### config.mk
export PLATFORM = ihp-sg13g2
export DESIGN_NAME = param_deserializer
export DESIGN_NICKNAME = d
export VERILOG_FILES = /design/src/rtl/param_deserializer.sv
export SDC_FILE = /design/constraint.sdc
export NUM_CORES = 1
export LEC_CHECK = 0
export BUFFER_PORTS_ARGS = -buffer_cell sg13g2_buf_2
export CAP_MARGIN = 20
export CORE_AREA = 20 20 83 86
export DETAILED_ROUTE_END_ITERATION = 16
export DIE_AREA = 0 0 103 106
export HOLD_SLACK_MARGIN = 0.1
export SLEW_MARGIN = 20
export SYNTH_ARGS = -nofsm -noshare
export SYNTH_HDL_FRONTEND = slang
export SYNTH_SLANG_ARGS = --single-unit
export TNS_END_PERCENT = 5
### constraint.sdc
create_clock -name clk -period 0.8 [get_ports clk]
set_input_delay 0.16 -clock clk [delete_from_list [all_inputs] [get_ports clk]]
set_output_delay 0.16 -clock clk [all_outputs]
set_load 0.02 [all_outputs]
### src/rtl/param_deserializer.sv
// Serial-to-parallel front end: gathers N serial bits into one registered N-bit word
// and hands it downstream through a one-entry valid/ready output slot.
module param_deserializer #(
  parameter int N         = 5,
  parameter bit MSB_FIRST = 1'b1,
  localparam int CW       = $clog2(N)
) (
  input  logic          clk,
  input  logic          rst,
  input  logic          ser_in,
  input  logic          ser_valid,
  output logic          ser_ready,
  output logic [N-1:0]  data_out,
  output logic          data_valid,
  input  logic          data_ready,
  output logic [CW-1:0] bit_count
);

  typedef enum logic {FILL, LAST} state_t;

  state_t        state, state_nxt;
  logic [N-1:0]  sh, sh_nxt, dout_nxt;
  logic [CW-1:0] cnt, cnt_nxt;
  logic          dv_nxt, accept, consume, complete;

  function automatic logic [N-1:0] shift_in(input logic [N-1:0] cur, input logic b);
    if (MSB_FIRST) return {cur[N-2:0], b};
    else           return {b, cur[N-1:1]};
  endfunction

  // Only the word-completing bit can stall, and only while the slot is still occupied.
  assign ser_ready = !(state == LAST && data_valid && !data_ready);
  assign bit_count = cnt;
  assign accept    = ser_valid && ser_ready;
  assign consume   = data_valid && data_ready;

  always_comb begin
    state_nxt = state;
    cnt_nxt   = cnt;
    sh_nxt    = sh;
    complete  = 1'b0;
    if (accept) begin
      sh_nxt = shift_in(sh, ser_in);
      case (state)
        FILL: begin
          cnt_nxt = cnt + CW'(1);
          if (cnt == CW'(N - 2)) state_nxt = LAST;
        end
        LAST: begin
          cnt_nxt   = '0;
          state_nxt = FILL;
          complete  = 1'b1;
        end
        default: state_nxt = FILL;
      endcase
    end
    dout_nxt = complete ? sh_nxt : data_out;
    dv_nxt   = complete ? 1'b1 : (consume ? 1'b0 : data_valid);
  end

  always_ff @(posedge clk) begin
    if (rst) begin
      state      <= FILL;
      cnt        <= '0;
      sh         <= '0;
      data_out   <= '0;
      data_valid <= 1'b0;
    end else begin
      state      <= state_nxt;
      cnt        <= cnt_nxt;
      sh         <= sh_nxt;
      data_out   <= dout_nxt;
      data_valid <= dv_nxt;
    end
  end

endmodule

==> metrics.md, run 1 <==
| Metric | Value |
|---|---|
| Clock Tree Buf Depth | `2` |
| Tot GR Track Use | `3.08%` |
| Synth cell types | `21` |
| CP endpoint kind | `output pin` |
| Max-fanout violation count | `0` |
| Via count | `574` |
| Avg Synthesized Cell Area | `18.3 µm²` |
| Worst reg2reg startpoint | `state` |
| Critical path fanouts, max | `2` |
| Maximum vdd drop | `roughly 0.0050 V` |
| Clock skew | `about 1.6 ps` |
| Die Height | `approximately 110 µm` |
| Clock Latency Late Sink | `180 ps` |
| Seq cells post-synth | `14` |
| R2R setup slack | `-30 ps` |
| Worst hold path type | `input pin to flop` |
| Worst slew margin | `between 90% and 100%` |
| Post-Route Utilization | `between 40% and 50%` |
| Post-DP HPWL | `~1600 µm` |
| CP required | `640 ps` |
| First-pass GRT wire length | `3610 µm` |
| Synthesis warning total | `1` |
| Non-filler cells, final | `approximately 110` |
| CTS Sinks | `14` |
| Maxcap violations | `0` |
| Hold Worst Slack | `between 150 and 200 ps` |
| Start point of the worst hold path | `ser_in` |
| Worst slew pin tran | `130 ps` |
| Starting DRT DRC Count | `~40` |
| Cell taking the most area after synthesis | `dfrbpq_1` |
| Antenna Violating Nets Remaining | `0` |
| WL final | `2190 µm` |
| Final net count | `111` |
| First-pass DRT Iterations | `4` |
| Setup-failing EPs final | `6` |
| Worst setup path startpoint | `state` |
| Leak pwr | `about 140 nW` |
| Worst setup margin | `-36.2 ps` |
| Largest cells by area after synthesis | `dfrbpq_1 56%, nor2b_1 6.7%, mux2_1 5.9%, a21oi_1 5.2%, o21ai_1 4.5%` |
| Largest net degree at the start of global routing | `9` |
| RSZ-0062 raised after global routing | `true` |
| Placer Congestion | `~0.49` |
| Worst slack at placement | `roughly 4.0 ps` |
| Die width | `103 µm` |
| Period utilisation layout | `105%` |
| Period minus WS final | `836 ps` |
| Area of the core | `3770 µm²` |
| H-tree levels | `1` |
| Mapped Cells | `67` |
| Total grt overflow | `0` |
| Vias/cell | `5.47` |
| Cell area after synthesis | `1220 µm²` |
| Initial antenna violation count | `0` |
| Num CTS Buffers | `3` |
| F_max | `1200 MHz` |
| PortBufs | `14` |
| Startpoint Class | `flop` |
| Yosys top cell area share | `56.1%` |
| CTS tree | `done` |
| P&R area growth vs syn | `30.4%` |
| Worst reg2reg path depth | `5` |
| Initial Util | `32.4%` |
| Ant diodes | `0` |
| Min-Delay Path Depth | `3` |
| Final Hold Vio Count | `0` |
| Vias in the first global route | `604` |
| Violated checks | `negative setup slack` |
| Placed Instances | `96` |
| Hold Buf Count CTS | `0` |
| Prevailing post-synth register cell | `dfrbpq_1` |
| Sequential area share after synthesis | `56.1%` |
| Die area | `10900 µm²` |
| Tapcell count | `0` |
| CTS clk-pin slew, worst paths | `80 ps` |
| Num rows | `16` |
| DRC | `0` |
| Max-slew violations | `0` |
| Share of layout cells above drive strength 1 | `28.6%` |
| Pwr/cell area | `797 nW/µm²` |
| Routed len/inst | `20.9 µm` |
| Post-synth top cells | `14 x dfrbpq_1, 9 x nor2b_1, 7 x a21oi_1` |
| Status | `finished with violations` |
| Most common cell in the netlist | `dfrbpq_1` |
| Ports | `15` |
| CTS root buffer | `buf_2` |
| Worst EP arrival | `680 ps` |
| Worst setup path class | `flop to output pin` |
[cells by family (layout without fill, tap and decap cells)]
family | Yosys count | count (layout) | share of synthesized area (%)
AO/OA/AOI/OAI | 16 | 16 | 12.6
buffers and inverters | 3 | 28 | 2.52
flip-flops | 14 | 14 | 56.1
multiplexers | 4 | 4 | 5.93
other | 1 | 14 | 0.593
AND/OR/NAND/NOR | 29 | 29 | 22.3
[routing by layer]
layer	part of all wire, %	vias to the layer above	GRT usage, %	wire length [µm]
Metal3	44	14	4.71	966
Metal1	-	309	-	-
Metal5	0	-	0	0
Metal2	52	251	8.14	1150
Metal4	3.5	0	0	77
[critical path, stage by stage, from the launching register on]
cell      delay (ps)
dfrbpq_2         210
nand3b_1         100
buf_2            110
buf_8             80
[power breakdown]
group | total, W | internal (W) | switching (W)
clock | 0.000234 | 0.0000896 | 0.000144
sequential | 0.000961 | 0.000953 | 0.00000852
combinational | 0.0000761 | 0.0000346 | 0.0000415
total | 0.00127 | 0.00108 | 0.000194
[area by class of cell]
class	instances	area, µm²
tie	14	102
timing repair buffer	24	236
multi-input combinational	49	533
fill	234	2180
clock buffer	4	34.5
sequential	14	689
[final timing paths]
kind	end
worst min register to register	data_out[4]
worst max register to register	sh[3]
worst max-delay path	ser_ready
worst min-delay path	data_out[0]
[cells in the final DEF, fill, tap and decap left out]
cell,Yosys,layout
buf_2,1,19
tiehi,1,14
dfrbpq_1,14,12
nor2b_1,9,8
a21oi_1,7,7
buf_1,1,7
o21ai_1,6,6
nand3_1,5,5
mux2_1,4,4
and2_2,0,2
nand2b_1,3,2
nand2_1,3,2
a21o_1,2,2
dfrbpq_2,0,2
buf_8,0,2
nand3b_1,1,1
nand2b_2,0,1
or3_1,1,1
nor2b_2,0,1
nand2_2,0,1
nor4_2,0,1
and2_1,3,1
a22oi_1,1,1
or2_1,1,1
and4_1,1,1
nor3_2,0,1
[through the flow]
stage	cell area [µm²]	power (W)	setup TNS (ps)
2_1_floorplan	1320	0.00103	-488
3_3_place_gp	1460	0.00105	0
3_5_place_dp	1460	0.00105	0
4_1_cts	1550	0.00128	-53.6
5_1_grt	1590	0.00132	-852
6_report	1590	0.00127	-187
[sequential cells by signal, indices dropped and copies added, names as in the netlist]
register / flops
data_valid: 1
data_out: 5
bit_count: 3
state: 1
sh: 4
[repair_timing]
action | CTS | global route
gates resized for setup | 5 | 6
pin swaps | 1 | 2
setup buffers | 4 | 1
endpoints found under the setup margin | 1 | 17
(Power assumes the default switching activity.)
==> inputs of run 2 (changes only) <==
- GPL_TIMING_DRIVEN: unset -> 0
==> metrics.md, run 2 (same netlist as run 1, synthesis figures left out) <==
| Metric | Value |
|---|---|
| Status | `finished with violations` |
| Violated checks | `negative setup slack` |
| Die width | `103 µm (unchanged)` |
| Placed Area | `1450 µm² (-0.62%)` |
| CTS Sinks | `14 (unchanged)` |
| Leak pwr | `143 nW (+0.33%)` |
| Ports | `15 (unchanged)` |
| R2R setup slack | `10 ps (+40 ps)` |
| Most flop-heavy register | `data_out` |
| Worst setup path startpoint | `data_valid` |
| Area of the core | `3770 µm² (unchanged)` |
| Fillers | `247 (+5.6%)` |
| Tot GR Track Use | `2.97% (-0.12 points)` |
| RSZ-0062 raised after global routing | `true` |
| Critical path fanouts, max | `4 (+2)` |
| Final net count | `108 (-2.7%)` |
| Max reg flops | `5 (unchanged)` |
| Design Area, Final | `1530 µm² (-4.1%)` |
| Die area | `10900 µm² (unchanged)` |
| Worst slew margin | `92.9% (-1.9 points)` |
| Most common cell after layout, fill and taps aside | `buf_2` |
| Initial Util | `32.4% (unchanged)` |
| PortBufs | `13 (-1)` |
| Startpoint Class | `flop` |
| Min-Delay Path Depth | `3 (unchanged)` |
| CTS clk-pin slew, worst paths | `80 ps (about the same)` |
| Worst EP arrival | `670 ps (about the same)` |
| Period utilisation layout | `104% (-0.81 points)` |
| P&R area growth vs syn | `25.1%` |
| Clock Tree Buf Depth | `2 (unchanged)` |
| Die Height | `106 µm (unchanged)` |
| Max-fanout violation count | `0 (unchanged)` |
| Vias in the first global route | `599 (-0.83%)` |
| Setup-failing EPs final | `1 (-5)` |
| Hold Buf Count CTS | `0 (unchanged)` |
| Sum Neg Setup Slack | `-29.7 ps (+157 ps)` |
| Worst setup margin | `-29.7 ps (+6.45 ps)` |
| Worst setup path class | `flop to output pin` |
| Starting DRT DRC Count | `24 (-41%)` |
| CTS root buffer | `buf_2` |
| DRC | `0 (unchanged)` |
| Commonest cells after routing, fill and taps aside | `17 x buf_2, 14 x tiehi, 12 x dfrbpq_1, 8 x nor2b_1` |
| Placer Congestion | `0.485 (-0.23%)` |
| Num CTS Buffers | `3 (unchanged)` |
| Start point of the worst hold path | `ser_in` |
| Antenna Violating Nets Remaining | `0 (unchanged)` |
| Hold Path Sink | `data_out[0]` |
| Worst reg2reg path depth | `4 (-1)` |
| CP endpoint kind | `output pin` |
| Maximum vdd drop | `0.00495 V (-0.79%)` |
| Via count | `530 (-7.7%)` |
| Initial antenna violation count | `0 (unchanged)` |
| Period minus WS final | `830 ps (-6.45 ps)` |
| Worst reg2reg startpoint | `data_valid` |
| Routed len/inst | `20.8 µm (-0.44%)` |
| Largest net degree at the start of global routing | `9 (unchanged)` |
| CTS tree | `done` |
| First-pass GRT wire length | `3430 µm (-5.2%)` |
| Post-DP HPWL | `1590 µm (-2.6%)` |
| Clock Latency Late Sink | `180 ps (about the same)` |
| Ant diodes | `0 (unchanged)` |
| Clock skew | `1.67 ps (+0.114 ps)` |
| Total grt overflow | `0 (unchanged)` |
| F_max | `1210 MHz (+0.78%)` |
| Tapcell count | `0 (unchanged)` |
| Pwr/cell area | `830 nW/µm² (+4.1%)` |
| H-tree levels | `1 (unchanged)` |
| Worst slew pin tran | `178 ps (+48.0 ps)` |
| Worst hold path type | `input pin to flop` |
| Maxcap violations | `0 (unchanged)` |
| First-pass DRT Iterations | `3 (-1)` |
| Share of layout cells above drive strength 1 | `23.5% (-5.0 points)` |
| Num rows | `16 (unchanged)` |
| Vias/cell | `5.20 (-4.9%)` |
| Reg-to-reg critical path endpoint | `bit_count[1]` |
| CP required | `640 ps (about the same)` |
| Final Hold Vio Count | `0 (unchanged)` |
| Max-slew violations | `0 (unchanged)` |
| WL final | `2120 µm (-3.3%)` |
run 2: cell count changes in the layout (fill, tap and decap cells not counted):
cell | before | now
nor3_2 | 1 | 0
buf_2 | 19 | 17
and2_1 | 1 | 2
nor3_1 | 0 | 1
buf_4 | 0 | 1
buf_8 | 2 | 0
nand2b_2 | 1 | 0
and2_2 | 2 | 1
nand2b_1 | 2 | 3
run 2: worst max-delay path by stage:
stage | slack, ps | endpoint | depth (start not counted)
3_3_place_gp | -50 | sh[1] | 5
2_1_floorplan | -100 | sh[1] | 4
3_5_place_dp | -80 | bit_count[2] | 5
5_1_grt | -90 | ser_ready | 2
6_report | -30 | ser_ready | 2
4_1_cts | -40 | ser_ready | 2
run 2: area by class of cell:
class / count / area [µm²] / share of cell area (%)
repair buffers: 18 / 154 / 10.1
tie cells: 14 / 102 / 6.64
plain buffers: 3 / 30.8 / 2.02
flip-flops and latches: 14 / 689 / 45.1
multi-input cells: 49 / 519 / 33.9
clock buffers: 4 / 34.5 / 2.25
run 2: routing by layer:
metal	routed length, µm	vias up	global-route usage, %
Metal1	-	300	-
Metal2	1160	226	8.14
Metal3	942	4	4.31
Metal4	18	0	0
Metal5	0	-	0
run 2: timing repair:
action | in CTS | in global routing
setup buffers | 4 | 0
gates resized for setup | 1 | 3
gates cloned | 0 | 0
endpoints found under the setup margin | 6 | 15
pin swaps | 1 | 5
hold endpoints to repair | 0 | 0
run 2: per-stage QoR:
stage	util [%]	instances	power, W	hold WS [ps]	setup WS, ps
2_1_floorplan	-	80	0.00103	267	-102
3_3_place_gp	38.1	93	0.00105	295	-53.0
3_5_place_dp	38.3	94	0.00105	296	-80.8
4_1_cts	40.3	102	0.00128	154	-42.8
5_1_grt	40.5	102	0.00131	150	-93.0
6_report	40.5	102	0.00127	156	-29.7
run 2: power by group:
| group | total [W] | switching, W | internal [W] |
|---|---|---|---|
| clock | 0.000233 | 0.000144 | 0.0000896 |
| sequential | 0.000962 | 0.00000903 | 0.000953 |
| combinational | 0.0000736 | 0.0000391 | 0.0000345 |
run 2: critical path: stages, from the launching register on:
cell and delay (ps):
dfrbpq_2 220, nand3b_1 140, buf_2 140
